### src/rtl/tx_mac_framer_pkg.sv
// Shared types and constants for the transmit MAC framer.
// Byte values, CRC-32 constants, field offsets, FSM state enum.
package tx_mac_framer_pkg;

  localparam int GMII_DATA_W = 8;

  localparam logic [7:0] PREAMBLE_BYTE = 8'h55;
  localparam logic [7:0] SFD_BYTE      = 8'hD5;

  localparam logic [31:0] CRC32_POLY = 32'hEDB88320;
  localparam logic [31:0] CRC32_INIT = 32'hFFFFFFFF;

  localparam int DEF_MIN_FRAME_BYTES = 60;
  localparam int DEF_IPG_BYTES       = 12;
  localparam int DEF_PREAMBLE_BYTES  = 7;

  localparam int SRC_MAC_OFS    = 6;
  localparam int ETHER_TYPE_OFS = 12;
  localparam int PAYLOAD_OFS    = 14;

  localparam int BYTE_CNT_W = 11;
  localparam int CNT_W      = 8;

  typedef enum logic [2:0] {
    ST_IDLE,
    ST_PREAMBLE,
    ST_DATA,
    ST_PAD,
    ST_FCS,
    ST_IPG
  } tx_mac_state_t;

endpackage

### src/rtl/tx_mac_framer_if.sv
// Upstream byte stream into the TX MAC framer.
// master: byte source; slave: framer (drives tx_ready_o).
interface tx_mac_framer_if;
  import tx_mac_framer_pkg::*;

  logic [GMII_DATA_W-1:0] tx_data_i;
  logic                   tx_valid_i;
  logic                   tx_last_i;
  logic                   tx_ready_o;

  modport master (
    output tx_data_i, tx_valid_i, tx_last_i,
    input  tx_ready_o
  );

  modport slave (
    input  tx_data_i, tx_valid_i, tx_last_i,
    output tx_ready_o
  );

endinterface

### src/rtl/eth_crc32_byte.sv
// Combinational CRC-32 (reflected) update by one byte.
// crc_i: running CRC, data_i: byte, crc_o: updated CRC.
module eth_crc32_byte
  import tx_mac_framer_pkg::*;
(
  input  logic [31:0] crc_i,
  input  logic [7:0]  data_i,
  output logic [31:0] crc_o
);

  logic [31:0] c;

  always_comb begin
    c = crc_i ^ {24'h0, data_i};
    for (int i = 0; i < 8; i++) begin
      c = c[0] ? ((c >> 1) ^ CRC32_POLY) : (c >> 1);
    end
    crc_o = c;
  end

endmodule

### src/rtl/tx_mac_framer.sv
// TX MAC framer: preamble, SFD, data, zero pad, FCS, IPG.
// Ports: clk/rst, upstream stream (up), GMII byte + field flags.
module tx_mac_framer
  import tx_mac_framer_pkg::*;
#(
  parameter int IPG_BYTES       = DEF_IPG_BYTES,
  parameter int MIN_FRAME_BYTES = DEF_MIN_FRAME_BYTES,
  parameter int PREAMBLE_BYTES  = DEF_PREAMBLE_BYTES
) (
  input  logic                   clk,
  input  logic                   rst,
  tx_mac_framer_if.slave         up,
  output logic [GMII_DATA_W-1:0] gmii_tx_data_o,
  output logic                   gmii_tx_en_o,
  output logic                   gmii_tx_er_o,
  output logic                   is_preamble_or_sfd_o,
  output logic                   is_dst_mac_o,
  output logic                   is_src_mac_o,
  output logic                   is_ether_type_o,
  output logic                   is_payload_or_crc_o
);

  tx_mac_state_t         state, state_n;
  logic [CNT_W-1:0]      cnt, cnt_n;
  logic [BYTE_CNT_W-1:0] bcnt, bcnt_n, bcnt_inc;
  logic [31:0]           crc, crc_n, crc_upd, fcs;
  logic [7:0]            crc_byte;

  logic [7:0] data_n;
  logic       en_n, er_n, pre_n, pay_n;
  logic       dst_n, src_n, typ_n;
  logic       by_idx;

  assign up.tx_ready_o = (state == ST_DATA);

  // Byte counter holds at its maximum rather than wrapping
  assign bcnt_inc = (&bcnt) ? bcnt : bcnt + 1'b1;
  assign fcs      = ~crc;
  assign crc_byte = (state == ST_DATA) ? up.tx_data_i : 8'h00;

  eth_crc32_byte u_crc (
    .crc_i  (crc),
    .data_i (crc_byte),
    .crc_o  (crc_upd)
  );

  always_comb begin
    state_n = state;
    cnt_n   = cnt;
    bcnt_n  = bcnt;
    crc_n   = crc;
    data_n  = '0;
    en_n    = 1'b0;
    er_n    = 1'b0;
    pre_n   = 1'b0;
    pay_n   = 1'b0;
    by_idx  = 1'b0;
    unique case (state)
      ST_IDLE: begin
        if (up.tx_valid_i) begin
          state_n = ST_PREAMBLE;
          cnt_n   = CNT_W'(1);
          bcnt_n  = '0;
          crc_n   = CRC32_INIT;
          data_n  = PREAMBLE_BYTE;
          en_n    = 1'b1;
          pre_n   = 1'b1;
        end
      end
      ST_PREAMBLE: begin
        en_n  = 1'b1;
        pre_n = 1'b1;
        // SFD goes out while DATA already accepts byte 0
        if (cnt == CNT_W'(PREAMBLE_BYTES)) begin
          data_n  = SFD_BYTE;
          state_n = ST_DATA;
        end else begin
          data_n = PREAMBLE_BYTE;
          cnt_n  = cnt + 1'b1;
        end
      end
      ST_DATA: begin
        en_n   = 1'b1;
        by_idx = 1'b1;
        cnt_n  = '0;
        if (up.tx_valid_i) begin
          data_n = up.tx_data_i;
          crc_n  = crc_upd;
          bcnt_n = bcnt_inc;
          if (up.tx_last_i) begin
            state_n = (bcnt_inc < BYTE_CNT_W'(MIN_FRAME_BYTES))
                    ? ST_PAD : ST_FCS;
          end
        end else begin
          er_n    = 1'b1;
          state_n = ST_IPG;
        end
      end
      ST_PAD: begin
        en_n   = 1'b1;
        by_idx = 1'b1;
        crc_n  = crc_upd;
        bcnt_n = bcnt_inc;
        if (bcnt_inc == BYTE_CNT_W'(MIN_FRAME_BYTES)) begin
          state_n = ST_FCS;
          cnt_n   = '0;
        end
      end
      ST_FCS: begin
        en_n   = 1'b1;
        pay_n  = 1'b1;
        data_n = fcs[8*cnt[1:0] +: 8];
        cnt_n  = cnt + 1'b1;
        if (cnt[1:0] == 2'd3) begin
          state_n = ST_IPG;
          cnt_n   = '0;
        end
      end
      ST_IPG: begin
        cnt_n = cnt + 1'b1;
        if (cnt == CNT_W'(IPG_BYTES - 1)) begin
          cnt_n = '0;
          if (up.tx_valid_i) begin
            state_n = ST_PREAMBLE;
            bcnt_n  = '0;
            crc_n   = CRC32_INIT;
          end else begin
            state_n = ST_IDLE;
          end
        end
      end
      default: state_n = ST_IDLE;
    endcase
    dst_n = 1'b0;
    src_n = 1'b0;
    typ_n = 1'b0;
    if (by_idx) begin
      dst_n = bcnt < BYTE_CNT_W'(SRC_MAC_OFS);
      src_n = (bcnt >= BYTE_CNT_W'(SRC_MAC_OFS))
            && (bcnt < BYTE_CNT_W'(ETHER_TYPE_OFS));
      typ_n = (bcnt >= BYTE_CNT_W'(ETHER_TYPE_OFS))
            && (bcnt < BYTE_CNT_W'(PAYLOAD_OFS));
      pay_n = bcnt >= BYTE_CNT_W'(PAYLOAD_OFS);
    end
  end

  always_ff @(posedge clk or posedge rst) begin
    if (rst) begin
      state                <= ST_IDLE;
      cnt                  <= '0;
      bcnt                 <= '0;
      crc                  <= CRC32_INIT;
      gmii_tx_data_o       <= '0;
      gmii_tx_en_o         <= 1'b0;
      gmii_tx_er_o         <= 1'b0;
      is_preamble_or_sfd_o <= 1'b0;
      is_dst_mac_o         <= 1'b0;
      is_src_mac_o         <= 1'b0;
      is_ether_type_o      <= 1'b0;
      is_payload_or_crc_o  <= 1'b0;
    end else begin
      state                <= state_n;
      cnt                  <= cnt_n;
      bcnt                 <= bcnt_n;
      crc                  <= crc_n;
      gmii_tx_data_o       <= data_n;
      gmii_tx_en_o         <= en_n;
      gmii_tx_er_o         <= er_n;
      is_preamble_or_sfd_o <= pre_n;
      is_dst_mac_o         <= dst_n;
      is_src_mac_o         <= src_n;
      is_ether_type_o      <= typ_n;
      is_payload_or_crc_o  <= pay_n;
    end
  end

endmodule

### src/flat_wrapper.sv
// flat-port wrapper written by rule: the top's interface ports become plain ports
module tx_mac_framer_flat import tx_mac_framer_pkg::*;
#(
  parameter int IPG_BYTES       = DEF_IPG_BYTES,
  parameter int MIN_FRAME_BYTES = DEF_MIN_FRAME_BYTES,
  parameter int PREAMBLE_BYTES  = DEF_PREAMBLE_BYTES
)
  (clk, rst, gmii_tx_data_o, gmii_tx_en_o, gmii_tx_er_o, is_preamble_or_sfd_o, is_dst_mac_o, is_src_mac_o, is_ether_type_o, is_payload_or_crc_o, up_tx_data_i, up_tx_valid_i, up_tx_last_i, up_tx_ready_o);
  tx_mac_framer_if up_i ();
  input  logic clk;
  input  logic rst;
  output logic [GMII_DATA_W-1:0] gmii_tx_data_o;
  output logic gmii_tx_en_o;
  output logic gmii_tx_er_o;
  output logic is_preamble_or_sfd_o;
  output logic is_dst_mac_o;
  output logic is_src_mac_o;
  output logic is_ether_type_o;
  output logic is_payload_or_crc_o;
  input wire logic [$bits(up_i.tx_data_i)-1:0] up_tx_data_i;
  input wire logic [$bits(up_i.tx_valid_i)-1:0] up_tx_valid_i;
  input wire logic [$bits(up_i.tx_last_i)-1:0] up_tx_last_i;
  output wire logic [$bits(up_i.tx_ready_o)-1:0] up_tx_ready_o;
  assign up_i.tx_data_i = up_tx_data_i;
  assign up_i.tx_valid_i = up_tx_valid_i;
  assign up_i.tx_last_i = up_tx_last_i;
  assign up_tx_ready_o = up_i.tx_ready_o;
  tx_mac_framer #(.IPG_BYTES(IPG_BYTES), .MIN_FRAME_BYTES(MIN_FRAME_BYTES), .PREAMBLE_BYTES(PREAMBLE_BYTES)) u_core (.clk(clk), .rst(rst), .up(up_i), .gmii_tx_data_o(gmii_tx_data_o), .gmii_tx_en_o(gmii_tx_en_o), .gmii_tx_er_o(gmii_tx_er_o), .is_preamble_or_sfd_o(is_preamble_or_sfd_o), .is_dst_mac_o(is_dst_mac_o), .is_src_mac_o(is_src_mac_o), .is_ether_type_o(is_ether_type_o), .is_payload_or_crc_o(is_payload_or_crc_o));
endmodule
### config.mk
export PLATFORM = asap7
export DESIGN_NAME = tx_mac_framer_flat
export DESIGN_NICKNAME = d
export VERILOG_FILES = /design/src/rtl/tx_mac_framer_pkg.sv /design/src/rtl/tx_mac_framer_if.sv /design/src/rtl/eth_crc32_byte.sv /design/src/rtl/tx_mac_framer.sv /design/src/flat_wrapper.sv
export SDC_FILE = /design/constraint.sdc
export NUM_CORES = 1
export LEC_CHECK = 0
export BUFFER_PORTS_ARGS = -buffer_cell BUFx2_ASAP7_75t_R
export CAP_MARGIN = 20
export CELL_PAD_IN_SITES_DETAIL_PLACEMENT = 1
export CELL_PAD_IN_SITES_GLOBAL_PLACEMENT = 1
export CORE_MARGIN = 1
export CORE_UTILIZATION = 40
export CORNER = TC
export CTS_BUF_LIST = BUFx4_ASAP7_75t_R BUFx8_ASAP7_75t_R BUFx16f_ASAP7_75t_R
export DETAILED_ROUTE_END_ITERATION = 10
export PLACE_DENSITY = 0.75
export SLEW_MARGIN = 20
export SYNTH_ARGS = -nofsm -noshare
export SYNTH_HDL_FRONTEND = slang
export SYNTH_HIERARCHICAL = 1
export SYNTH_MINIMUM_KEEP_SIZE = 0
export SYNTH_SLANG_ARGS = --single-unit
### constraint.sdc
# times in ps, capacitances in fF
create_clock -name clk -period 540 [get_ports clk]
set_input_delay 81 -clock clk [delete_from_list [all_inputs] [get_ports clk]]
set_output_delay 81 -clock clk [all_outputs]
set_load 2 [all_outputs]
### asap7_excerpts/config.mk
# From asap7/config.mk (excerpt)
# A value set with ?= is a default, which the design's own settings replace.
export DONT_USE_CELLS          = *x1p*_ASAP7* *xp*_ASAP7*
export DONT_USE_CELLS          += SDF* ICG*
export MIN_ROUTING_LAYER       ?= M2
export MIN_CLK_ROUTING_LAYER   ?= M4
export MAX_ROUTING_LAYER       ?= M7
### asap7_excerpts/tech.lef
# From asap7/lef/asap7_tech_1x_201209.lef (excerpt)
LAYER M1
  TYPE ROUTING ;
  DIRECTION VERTICAL ;
  PITCH 0.036 ;
  WIDTH 0.018 ;
END M1
LAYER M2
  TYPE ROUTING ;
  DIRECTION HORIZONTAL ;
  WIDTH 0.018 ;
  PITCH 0.045 0.036 ;
END M2
LAYER M3
  TYPE ROUTING ;
  DIRECTION VERTICAL ;
  PITCH 0.036 ;
  WIDTH 0.018 ;
END M3
LAYER M4
  TYPE ROUTING ;
  DIRECTION HORIZONTAL ;
  PITCH 0.048 ;
  WIDTH 0.024 ;
END M4
LAYER M5
  TYPE ROUTING ;
  DIRECTION VERTICAL ;
  PITCH 0.048 ;
  WIDTH 0.024 ;
END M5
LAYER M6
  TYPE ROUTING ;
  DIRECTION HORIZONTAL ;
  PITCH 0.064 ;
  WIDTH 0.032 ;
END M6
LAYER M7
  TYPE ROUTING ;
  DIRECTION VERTICAL ;
  PITCH 0.064 ;
  WIDTH 0.032 ;
  TYPE ROUTING ;
  DIRECTION VERTICAL ;
END M7
# From asap7/lef/asap7sc7p5t_28_R_1x_220121a.lef (excerpt)
SITE asap7sc7p5t
  CLASS CORE ;
  SIZE 0.054 BY 0.270 ;
END asap7sc7p5t
### asap7_excerpts/setRC.tcl
# From asap7/setRC.tcl (excerpt)
# Resistance in kohm and capacitance in fF, per um of wire. Final timing uses extracted values instead.
set_layer_rc -layer M2 -resistance 4.62311E-02 -capacitance 1.84542E-01
set_layer_rc -layer M3 -resistance 3.63251E-02 -capacitance 1.53955E-01
set_layer_rc -layer M4 -resistance 2.03083E-02 -capacitance 1.89434E-01
set_layer_rc -layer M5 -resistance 1.93005E-02 -capacitance 1.71593E-01
set_layer_rc -layer M6 -resistance 1.18619E-02 -capacitance 1.76146E-01
set_layer_rc -layer M7 -resistance 1.25311E-02 -capacitance 1.47030E-01
set_wire_rc -signal -resistance 3.23151E-02 -capacitance 1.73323E-01
set_wire_rc -clock -resistance 5.13971E-02 -capacitance 1.44549E-01
### asap7_excerpts/cells.lib
/* Parts of the Liberty data used for synthesis and timing (excerpt, values as in the source).
   Cells: for some kinds of gate, the type with the most instances after synthesis of run 1. It also
   covers part of the worst setup path after synthesis of run 1. Delay tables are given for some
   arcs of that path. Where several tables fit an arc's edges, the slowest sets its delay; tables
   that set no delay on this path are left out. All files have the units and conditions of the
   first. Everything else is left out. */
/* asap7/lib/NLDM/asap7sc7p5t_INVBUF_RVT_TT_nldm_220122.lib.gz */
library (asap7sc7p5t_INVBUF_RVT_TT_nldm_211120) {
  delay_model : table_lookup;
  capacitive_load_unit (1,ff);
  leakage_power_unit : "1pW";
  time_unit : "1ps";
  voltage_unit : "1V";
  nom_temperature : 25;
  nom_voltage : 0.7;
  operating_conditions (PVT_0P7V_25C) {
    process : 1;
    temperature : 25;
    voltage : 0.7;
  }
  lu_table_template (delay_template_7x7_x1) {
    variable_1 : input_net_transition;
    variable_2 : total_output_net_capacitance;
  }
  cell (BUFx2_ASAP7_75t_R) {
    area : 0.0729;
    pin (Y) {
      direction : output;
      function : "A";
      timing () {
        related_pin : "A";
        timing_sense : positive_unate;
        timing_type : combinational;
        cell_rise (delay_template_7x7_x1) {
          index_1 ("5, 10, 20, 40, 80, 160, 320");
          index_2 ("1.44, 2.88, 5.76, 11.52, 23.04, 46.08, 92.16");
          values ( \
            "17.1391, 20.4947, 26.5415, 38.1179, 60.9729, 106.576, 197.685", \
            "18.9382, 22.2233, 28.3809, 39.8884, 62.7182, 108.327, 199.436", \
            "22.2077, 25.515, 31.5351, 43.0399, 65.9169, 111.526, 202.637", \
            "27.6291, 31.04, 37.1229, 48.6769, 71.4952, 117.088, 208.215", \
            "34.9755, 38.488, 44.615, 56.2311, 79.1033, 124.755, 215.846", \
            "44.65, 48.4698, 54.6971, 66.3408, 89.2373, 135.164, 226.117", \
            "56.8816, 61.3067, 67.9985, 79.7046, 102.412, 148.057, 239.265" \
          );
        }
      }
    }
    pin (A) {
      direction : input;
      capacitance : 0.534279;
    }
  }
  cell (INVx1_ASAP7_75t_R) {
    area : 0.04374;
    leakage_power () {
      value : 51.1588;
    }
    pin (Y) {
      direction : output;
      function : "!A";
    }
    pin (A) {
      direction : input;
      capacitance : 0.619928;
    }
  }
}
/* asap7/lib/NLDM/asap7sc7p5t_SEQ_RVT_TT_nldm_220123.lib */
library (asap7sc7p5t_SEQ_RVT_TT_nldm_220123) {
  cell (DFFASRHQNx1_ASAP7_75t_R) {
    area : 0.37908;
    leakage_power () {
      value : 288.555;
    }
    pin (QN) {
      direction : output;
      function : "IQN";
    }
    pin (CLK) {
      direction : input;
      capacitance : 0.462899;
    }
    pin (D) {
      direction : input;
      capacitance : 0.561679;
    }
    pin (RESETN) {
      direction : input;
      capacitance : 0.73979;
    }
    pin (SETN) {
      direction : input;
      capacitance : 1.07945;
    }
    ff (IQN,IQNN) {
      clear : "!SETN";
      clocked_on : "CLK";
      next_state : "!D";
      preset : "!RESETN";
    }
  }
}
/* asap7/lib/NLDM/asap7sc7p5t_SIMPLE_RVT_TT_nldm_211120.lib.gz */
library (asap7sc7p5t_SIMPLE_RVT_TT_nldm_211120) {
  lu_table_template (delay_template_7x7_x1) {
    variable_1 : input_net_transition;
    variable_2 : total_output_net_capacitance;
  }
  cell (XNOR2x2_ASAP7_75t_R) {
    area : 0.16038;
    leakage_power () {
      value : 236.537;
    }
    pin (Y) {
      direction : output;
      function : "(A * B) + (!A * !B)";
      timing () {
        related_pin : "B";
        timing_sense : positive_unate;
        timing_type : combinational;
        when : "A";
        cell_fall (delay_template_7x7_x1) {
          index_1 ("5, 10, 20, 40, 80, 160, 320");
          index_2 ("1.44, 2.88, 5.76, 11.52, 23.04, 46.08, 92.16");
          values ( \
            "26.1563, 29.7694, 35.6911, 45.9538, 65.1017, 102.7, 177.614", \
            "27.3931, 31.0147, 36.94, 47.2058, 66.3788, 103.943, 178.87", \
            "29.8218, 33.4497, 39.3716, 49.6352, 68.7913, 106.388, 181.294", \
            "34.4441, 38.0622, 43.961, 54.2293, 73.3185, 110.863, 185.761", \
            "41.6294, 45.4494, 51.6043, 62.0786, 81.3688, 118.93, 193.802", \
            "51.9193, 56.0497, 62.5573, 73.341, 92.7673, 130.675, 205.376", \
            "66.5433, 71.142, 78.1901, 89.4721, 109.164, 146.866, 221.877" \
          );
        }
      }
      timing () {
        related_pin : "B";
        timing_sense : negative_unate;
        timing_type : combinational;
        when : "!A";
        cell_fall (delay_template_7x7_x1) {
          index_1 ("5, 10, 20, 40, 80, 160, 320");
          index_2 ("1.44, 2.88, 5.76, 11.52, 23.04, 46.08, 92.16");
          values ( \
            "34.1295, 37.7838, 43.7251, 54.0229, 73.1925, 110.789, 185.707", \
            "35.6131, 39.2336, 45.1802, 55.4651, 74.6497, 112.252, 187.178", \
            "38.2382, 41.883, 47.8217, 58.1077, 77.2829, 114.908, 189.825", \
            "42.1618, 45.8018, 51.7357, 62.0223, 81.1895, 118.785, 193.701", \
            "47.7911, 51.4048, 57.3205, 67.564, 86.7248, 124.338, 199.27", \
            "55.7011, 59.3283, 65.2642, 75.5284, 94.6766, 132.29, 207.137", \
            "66.5066, 70.1011, 76.0546, 86.3914, 105.582, 143.169, 218.006" \
          );
        }
      }
    }
    pin (A) {
      direction : input;
      capacitance : 0.972655;
    }
    pin (B) {
      direction : input;
      capacitance : 0.940348;
    }
  }
}
# The excerpt's cells in the synthesized netlist of run 1
# synth_cells_by_type
lib_cell	count	total_area_um2
INVx1	80	3.499
DFFASRHQNx1	69	26.157
XNOR2x2	60	9.623
BUFx2	25	1.822
types not in the excerpt (35)	300	32.003
all cells	534	73.104

# Worst setup path after synthesis of run 1, arc by arc
# No wires, ideal clock.
# synth_path_start
kind	register to register
launch_clock_arrival_ps	0.0
# synth_arcs
lib_cell	arc	edges	in_slew_ps	load_cap_fF	cell_delay_ps
DFFASRHQNx1	CLK -> QN	rise -> rise	0.0	4.07	69.1
BUFx2	A -> Y	rise -> rise	49.2	6.98	41.3
AND3x1	A -> Y	rise -> rise	34.8	1.06	31.5
BUFx2	A -> Y	rise -> rise	16.2	6.69	32.2
AND2x2	B -> Y	rise -> rise	33.0	1.38	27.2
XNOR2x2	B -> Y	rise -> fall	12.2	5.92	46.0
XNOR2x2	B -> Y	fall -> rise	26.7	3.72	39.4
XNOR2x2	A -> Y	rise -> fall	22.4	1.80	40.0
XNOR2x2	B -> Y	fall -> fall	13.2	2.48	30.8
XOR2x2	B -> Y	fall -> rise	15.5	0.59	34.0
OR3x1	A -> Y	rise -> rise	9.9	0.57	14.3
OA21x2	B -> Y	rise -> rise	9.0	0.56	20.5
# synth_path_end
t_arrival_ps	426.4
required_ps	521.2
path_slack_ps	94.8

==> run metrics, run 1 <==
status finished, final reports clean; RePlAce Congestion 0.579; # Post-CTS Setup Buffers 0; power share of the clock group 8.5%; Design Area, Final 80.7 um^2; H-tree depth 3; Slew HR 38.4%; kind of critical path flop to flop; worst-case reg-to-reg path depth 9; IO Pins 28; switching pwr 0.514 mW; Post-Place Cell Area 79.0 um^2; hpwl dp 1.10 mm; number of cells in the finished layout apart from fillers 716; GRT Total Usage 7.96%; placed cell count 701; CP Max Fanout 11; final period utilization 83.6%; Remaining DRCs 0; DIE HEIGHT 15.5 um; Setup WS pre-CTS 96.7 ps; Setup violations, final 0; Startpoint Class flop; row count 49; final worst setup slack 88.8 ps; die area 241 um^2; Yosys cell types 39; FMAX 2220 MHz; Worst-Skew Late Latency 63 ps; Area Growth Syn to Fin 10.4%; Adder-Cell Fraction of Synth Area 0%; setup TNS 0 ps; sequential share of the synthesized area 35.8%; deepest clock path buffer count 2; combinational share of power 72.9%; diode count 0; Worst Tran Pin Value 197 ps; XOR/XNOR share of the synthesized area 15.9%; Reg clk slew, reported paths 21 ps; crit path time final 451 ps; asr flop ratio synth 100%; vias in the first global route 4729; Yosys Warn Count 34; WL/cell 2.16 um; post-synthesis simple-gate area fraction 19.4%; CTS tree built; NumNets Final 626; Worst Clk Skew 3.91 ps; remaining global-route overflow 0; Max Slew Vio Count 0; Initial DRC Count 130; most common cell after layout, fill and taps aside INVx1; PwrDens 15700 nW/um^2; DRT Pass-1 Iters 4; first-pass GRT wire length 2.48 mm; CTS Buf Count 9; most common flop cell mapped by yosys DFFASRHQNx1; post-cts sizing count 0; # port buffers 27; Post-Route WL 1.55 mm; Sw Share 40.5%; M4 wire length 119 um; largest net degree at the start of global routing 43; Die X 15.5 um; internal power 0.755 mW; Syn Inst Count 534; Reg power frac 18.7%; RSZ-0062 raised after global routing no; hold depth 2; syn avg cell area 0.137 um^2; wl on M2 638 um; largest family of logic cells by synthesized area compound AO/OA/AOI/OAI gates; initial core utilization 41.1%; # hold bufs at CTS 0; fraction of layout cells with a size suffix above 1 37.1%; post-synthesis compound-gate area fraction 20.3%; vias 5087; DR vias/cell 7.10; crit path DAT 497 ps; clk root buf BUFx4; total core area 178 um^2; Critical Path Sink Type flop; GR Util M2 19.8%; commonest cells after routing, fill and taps aside 79 x INVx1, 69 x DFFASRHQNx1, 69 x TIEHIx1; Max Cap Viol 0; Lkg Pwr 57.5 nW; worst hold path class primary input to flop; Fin. Hold Viols 0; M3 wire length 760 um; synthesized flop and latch total 69; Peak VDD IR 5.10 mV; GR peak layer M2; Worst EP required 586 ps; Syn Std Cell Area 73.1 um^2; M4 Use GR 1.51%; M3 Usage GRT 15.5%; Post-DRT Antenna Nets 0; clk sinks 69
## final timing paths
path / from / endpoint / slack (ps)
min: up_tx_data_i[1] / u_core/gmii_tx_data_o[1] / 39
max in group asynchronous: rst / u_core/crc[16] / 341
min reg2reg: u_core/cnt[7] / u_core/cnt[7] / 65
max reg2reg: u_core/state[0] / u_core/crc[19] / 89
min in group asynchronous: rst / u_core/gmii_tx_data_o[6] / 52
max: u_core/state[0] / u_core/crc[19] / 89
## critical path: stages, from the launching register on
cell and delay, ps:
DFFASRHQNx1 88, AND3x1 68, AND2x2 37, XNOR2x2 48, XNOR2x2 44, XNOR2x2 46
XOR2x2 38, XNOR2x1 21, OR3x1 17, OA21x2 22
## per-stage QoR
stage | utilization (%) | hold WS [ps] | power [mW]
2_1_floorplan | - | 59.4 | 1.08
3_3_place_gp | 44.4 | 63.8 | 1.16
3_5_place_dp | 44.4 | 64.7 | 1.16
4_1_cts | 45.4 | 37.5 | 1.27
5_1_grt | 45.4 | 35.2 | 1.32
6_report | 45.4 | 39.4 | 1.27
## cell usage after synthesis, types with 2 or more instances
library cell	n	area share, %
AND2x2	32	3.8
OA31x2	3	0.90
AND5x1	5	0.80
XOR2x2	7	1.5
AND3x1	8	0.96
AO31x2	3	0.96
OR2x2	8	0.96
BUFx2	25	2.5
OR4x1	5	0.70
AND4x1	7	0.98
OA211x2	15	2.4
NOR3x1	6	1.3
NOR2x1	8	0.96
AOI211x1	3	0.72
AO221x1	6	1.2
OR3x1	50	6.0
OA21x2	45	6.3
OR5x1	3	0.48
XNOR2x2	60	13
XNOR2x1	5	1.2
AOI21x1	6	0.96
BUFx3	7	0.84
OAI21x1	9	1.4
INVx1	80	4.8
AO32x1	5	0.80
NAND2x1	17	2.0
DFFASRHQNx1	69	36
OAI22x1	2	0.40
AO21x1	21	2.5
NAND3x1	2	0.44
AOI22x1	4	0.80
## cell families (layout without fill, tap and decap cells)
logic type | count (synthesis) | count (layout)
flip-flops | 69 | 69
buffers and inverters | 115 | 131
AND/OR/NAND/NOR | 151 | 151
other | 1 | 69
XOR/XNOR | 72 | 72
AO/OA/AOI/OAI | 126 | 126
## sequential cells by signal, summed over array words and instances (netlist names), 3 cells and up
signal,cells
u_core/cnt,8
u_core/bcnt,11
u_core/gmii_tx_data_o,8
u_core/state,3
u_core/crc,32
## layer usage
metal  part of all wire (%)  vias to the layer above
M4                      7.7                       20
M5                      1.7                        0
M1                        -                     1870
M6                        0                        0
M7                        0                        -
M3                       49                      263
M2                       41                     2934
## area by class of cell
type	instances	area [um^2]
fill	1146	97.2
multi-input combinational	349	40.6
sequential	69	26.2
inverter	81	3.57
tie	69	3.02
tap	98	2.86
timing repair buffer	35	2.73
clock buffer	14	1.65
clock inverter	1	0.0583
## power groups by stage
stage	clock network (mW)	registers, mW	logic [mW]
final	0.107	0.237	0.926
after global routing	0.113	0.240	0.963
after CTS	0.109	0.237	0.926
after detailed placement	0	0.241	0.920
after global placement	0	0.239	0.917
after floorplan	0	0.225	0.853
(Power assumes the default switching activity.)
==> inputs of run 2 (changes only) <==
--- a/config.mk
+++ b/config.mk
@@ -14,7 +14,7 @@
 export CORNER = TC
 export CTS_BUF_LIST = BUFx4_ASAP7_75t_R BUFx8_ASAP7_75t_R BUFx16f_ASAP7_75t_R
 export DETAILED_ROUTE_END_ITERATION = 10
-export PLACE_DENSITY = 0.75
+export PLACE_DENSITY = 0.78
 export SLEW_MARGIN = 20
 export SYNTH_ARGS = -nofsm -noshare
 export SYNTH_HDL_FRONTEND = slang
==> constraint.sdc (replaced) <==
# times in ps, capacitances in fF
create_clock -name clk -period 400 [get_ports clk]
set_input_delay 60 -clock clk [delete_from_list [all_inputs] [get_ports clk]]
set_output_delay 60 -clock clk [all_outputs]
set_load 2 [all_outputs]
==> run 2 against run 1 <==
  * Die area did not move
  * Worst setup slack got worse by 75 ps
  * Clock skew rose by 1.1 ps
  * Critical path type unchanged
  * Largest cell class unchanged
==> run metrics, run 2 (synthesis results as in run 1) <==
Slew HR 45.1%; row count 49; CP cell instances INVx2 > AND3x4 > AND2x2 > XNOR2x2 > XNOR2x2 > XNOR2x2 > XOR2x2 > XNOR2x1 > OR3x1 > OA21x2; deepest clock path buffer count 2; fraction of layout cells with a size suffix above 1 38.6%; CP peak stage delay 68 ps; initial core utilization 41.1%; Worst Clk Skew 5.04 ps; slowest CP cell DFFASRHQNx1; CP Max Fanout 11; Critical Path Stages 10; CTS tree built; vias in the first global route 4794; Worst Tran Pin Value 176 ps; fillcell total 1160; RePlAce Congestion 0.575; Peak VDD IR 6.13 mV; M4 wire length 122 um; GRT Total Usage 7.77%; worst-case reg-to-reg path depth 10; Design Area, Final 82.0 um^2; Remaining DRCs 0; placed cell count 715; clk sinks 69; M3 wire length 756 um; switching pwr 0.701 mW; Max Cap Viol 0; IO Pins 28; crit path time final 386 ps; remaining global-route overflow 0; Startpoint Class flop; Top Family by Delay on Critical Path XOR/XNOR gates; # hold bufs at CTS 0; first-pass GRT wire length 2.45 mm; final hold slack 19.3 ps; Die X 15.5 um; worst hold path class primary input to flop; CP most frequent cell XNOR2x2; WL/cell 2.10 um; Initial DRC Count 125; Post-Place Cell Area 80.5 um^2; Largest regs u_core/crc x32, u_core/bcnt x11; Worst-Skew Late Latency 63 ps; DRT Pass-1 Iters 4; Post-Route WL 1.54 mm; DIE HEIGHT 15.5 um; hold depth 2; # port buffers 27; number of cells in the finished layout apart from fillers 730; register-to-register setup slack 14 ps; Fin. Hold Viols 0; total core area 178 um^2; crit path DAT 431 ps; post-cts sizing count 0; internal power 1.03 mW; number of flip-flops in the largest register 32; FF/Latch Area 26.2 um^2; Sw Share 40.4%; Reg power frac 18.1%; area of the multi-input gates 40.9 um^2; H-tree depth 3; # Post-CTS Setup Buffers 0; most common cell after layout, fill and taps aside INVx1; hpwl dp 1.12 mm; Critical Path Sink Type flop; PwrDens 21100 nW/um^2; wl on M2 625 um; Lkg Pwr 59.5 nW; Max Slew Vio Count 0; kind of critical path flop to flop; Top reg by flops u_core/crc; commonest cells after routing, fill and taps aside 79 x INVx1, 69 x DFFASRHQNx1, 69 x TIEHIx1; CTS Buf Count 9; RSZ-0062 raised after global routing no; largest net degree at the start of global routing 36; final period utilization 96.5%; die area 241 um^2; Area Growth Syn to Fin 12.1%; diode count 0; combinational share of power 74.3%; clk root buf BUFx4; Post-DRT Antenna Nets 0; NumNets Final 640; Worst EP required 445 ps; Setup violations, final 0; DR vias/cell 7.11; power share of the clock group 7.6%; vias 5189; Crit path buffers/inverters 1; status finished, final reports clean; FMAX 2590 MHz; Reg clk slew, reported paths 24 ps
-- run 2: cell count changes in the layout (fill, tap and decap cells not counted), sizes merged --
cell	before	now
INV	82	85
BUF	49	60
-- run 2: power by group through the flow --
| stage | sequential, mW | combinational [mW] | clock, mW |
|---|---|---|---|
| after detailed placement | 0.320 | 1.28 | 0 |
| after global placement | 0.317 | 1.27 | 0 |
| final | 0.314 | 1.29 | 0.132 |
| after CTS | 0.314 | 1.28 | 0.133 |
| after global routing | 0.317 | 1.34 | 0.139 |
| after floorplan | 0.304 | 1.16 | 0 |
-- run 2: worst paths after layout --
kind | startpoint | endpoint
max | u_core/state[1] | u_core/crc[19]
min | up_tx_data_i[1] | u_core/gmii_tx_data_o[1]
max reg2reg | u_core/state[1] | u_core/crc[19]
min reg2reg | u_core/cnt[7] | u_core/cnt[7]
max in group asynchronous | rst | u_core/bcnt[3]
min in group asynchronous | rst | u_core/gmii_tx_data_o[2]
-- run 2: cell type report --
cell class	count	area share, %
well taps	98	3.49
clock inverters	4	0.356
clock buffers	11	1.46
tie cells	69	3.68
repair buffers	49	4.89
flip-flops and latches	69	31.9
multi-input cells	349	49.9
inverters	81	4.36
-- run 2: worst reg2reg max path, stage delays in order, from the launching register on --
cell,delay [ps]
DFFASRHQNx1,68
INVx2,15
AND3x4,38
AND2x2,29
XNOR2x2,43
XNOR2x2,36
XNOR2x2,43
XOR2x2,37
XNOR2x1,22
OR3x1,17
OA21x2,22
-- run 2: through the flow --
stage	setup slack, ps	util (%)	TNS (ps)	power [mW]
6_report	13.9	46.1	0	1.73
5_1_grt	5.13	46.1	0	1.79
4_1_cts	14.3	46.1	0	1.73
3_5_place_dp	21.6	45.3	0	1.60
3_3_place_gp	23.5	45.3	0	1.59
2_1_floorplan	-19.1	-	-45.0	1.46
-- run 2: layer usage --
metal | vias up | GRT usage (%) | part of all wire [%]
M1 | 1898 | - | -
M2 | 2993 | 19.1 | 41
M3 | 273 | 15.5 | 49
M4 | 25 | 1.43 | 7.9
M5 | 0 | 1.86 | 2.0
M6 | 0 | 0 | 0
M7 | - | 0 | 0
==> inputs of run 3 (changes only) <==
--- a/config.mk
+++ b/config.mk
@@ -14,7 +14,9 @@
 export CORNER = TC
 export CTS_BUF_LIST = BUFx4_ASAP7_75t_R BUFx8_ASAP7_75t_R BUFx16f_ASAP7_75t_R
 export DETAILED_ROUTE_END_ITERATION = 10
+export GPL_ROUTABILITY_DRIVEN = 0
 export PLACE_DENSITY = 0.78
+export SETUP_SLACK_MARGIN = 15.0
 export SLEW_MARGIN = 20
 export SYNTH_ARGS = -nofsm -noshare
 export SYNTH_HDL_FRONTEND = slang
==> run 3 against run 2 <==
  * Clock skew about the same
  * Non-clock buffer count up 11
  * Register-to-register slack better by 6 ps
  * Critical endpoint is now u_core/crc[24]
  * First-iteration DRC count down 18%
  * Via count up 1.9%
  * Largest cell class unchanged
  * Highest routed layer unchanged
  * Power up 3.2%
  * Worst setup slack better by 5.9 ps
==> run metrics, run 3 (synthesis results as in run 1) <==
Remaining DRCs 0; Overall Power 1.79 mW; row count 49; IO Pins 28; NumNets Final 653; CP Max Fanout 5; RSZ-0062 raised after global routing yes; PwrDens 21500 nW/um^2; first-pass GRT wire length 2.51 mm; Die X 15.5 um; vias in the first global route 4797; Crit path buffers/inverters 1; remaining global-route overflow 0; die area 241 um^2; Initial DRC Count 103; DRT Pass-1 Iters 6; diode count 0; FMAX 2630 MHz; number of cells in the finished layout apart from fillers 743; clk root buf BUFx4; Critical Path Sink Type flop; initial core utilization 41.1%; register-to-register setup slack 20 ps; CP cell instances INVx2 > AND3x4 > AND2x2 > XNOR2x2 > XNOR2x2 > XNOR2x2 > XNOR2x2 > XOR2x2 > OR3x1 > OA21x2; Peak VDD IR 5.99 mV; CTS tree built; Worst-Skew Late Latency 65 ps; # hold bufs at CTS 0; Area Growth Syn to Fin 13.8%; Worst EP required 449 ps; Max Cap Viol 0; status finished, final reports clean; Worst Tran Pin Value 155 ps; CP most frequent cell XNOR2x2; CP peak stage delay 69 ps; deepest clock path buffer count 2; WL/cell 2.18 um; Setup violations, final 0; crit path time final 380 ps; DR vias/cell 7.12; Top Family by Delay on Critical Path XOR/XNOR gates; GRT Total Usage 8.13%; Lkg Pwr 60.9 nW; Slew HR 51.5%; Reg clk slew, reported paths 23 ps; DIE HEIGHT 15.5 um; fraction of layout cells with a size suffix above 1 39.7%; crit path DAT 429 ps; worst hold path class primary input to flop; Worst Clk Skew 5.02 ps; final period utilization 95.1%; Top reg by flops u_core/crc; CTS Buf Count 9; final core occ 46.8%; placed cell count 716; kind of critical path flop to flop; clk sinks 69; setup TNS 0 ps; commonest cells after routing, fill and taps aside 79 x INVx1, 69 x DFFASRHQNx1, 69 x TIEHIx1; most common cell after layout, fill and taps aside INVx1; Post-Route WL 1.62 mm; # port buffers 27; number of flip-flops in the largest register 32; Fin. Hold Viols 0; hpwl dp 1.14 mm; Largest regs u_core/crc x32, u_core/bcnt x11; Post-DRT Antenna Nets 0; Max Slew Vio Count 0; largest net degree at the start of global routing 36; slowest CP cell DFFASRHQNx1; vias 5290; Startpoint Class flop; total core area 178 um^2; H-tree depth 3
-- run 3: cell count changes in the layout (fill, tap and decap cells not counted), sizes merged --
cell and delta:
BUF +10, INV +1, AND3 +1, AO22 +1
-- run 3: path summary, 6_finish.rpt --
kind	to	start	cells after the start
min in group asynchronous	u_core/gmii_tx_data_o[6]	rst	2
setup reg to reg	u_core/crc[24]	u_core/state[1]	10
max in group asynchronous	u_core/crc[11]	rst	3
hold / removal	u_core/gmii_tx_data_o[1]	up_tx_data_i[1]	2
hold reg to reg	u_core/cnt[7]	u_core/cnt[7]	1
setup / recovery	u_core/crc[24]	u_core/state[1]	10
-- run 3: routing by layer --
layer	share of wire (%)	GRT usage (%)	routed length, um	vias up
M7	0	0	0	-
M6	0	0	0	0
M5	2.4	2.38	38	0
M4	7.5	1.40	121	24
M3	50	16.2	811	321
M2	40	19.6	645	3018
M1	-	-	-	1927
-- run 3: worst register-to-register path: stages, from the launching register on --
cell         delay [ps]
DFFASRHQNx1          69
INVx2                20
AND3x4               33
AND2x2               24
XNOR2x2              37
XNOR2x2              38
XNOR2x2              41
XNOR2x2              32
XOR2x2               34
OR3x1                15
OA21x2               21
-- run 3: report_power, final --
group	switching, mW	leakage [nW]	internal (mW)
logic	0.603	47.3	0.748
registers	0.0440	12.1	0.270
clock network	0.0741	1.53	0.0488
total	0.721	60.9	1.07
-- run 3: layout make-up --
class | instances | area [um^2]
clock inverter | 5 | 0.335
sequential | 69 | 26.2
inverter | 81 | 3.57
multi-input combinational | 351 | 41.2
fill | 1146 | 94.7
tap | 98 | 2.86
clock buffer | 10 | 1.02
timing repair buffer | 60 | 5.03
tie | 69 | 3.02
-- run 3: timing repair --
item,in CTS,in global routing
pin swaps,0,7
gates resized for setup,1,0
setup buffers,1,9
cloned,1,1
setup endpoints to repair,2,12
-- run 3: per-stage QoR --
stage	setup slack [ps]	area [um^2]	hold WS, ps
6_report	19.8	83.2	19.0
2_1_floorplan	-19.1	76.5	59.4
3_3_place_gp	23.5	80.6	62.7
3_5_place_dp	16.8	80.6	63.6
4_1_cts	16.5	82.3	15.2
5_1_grt	13.0	83.2	14.6
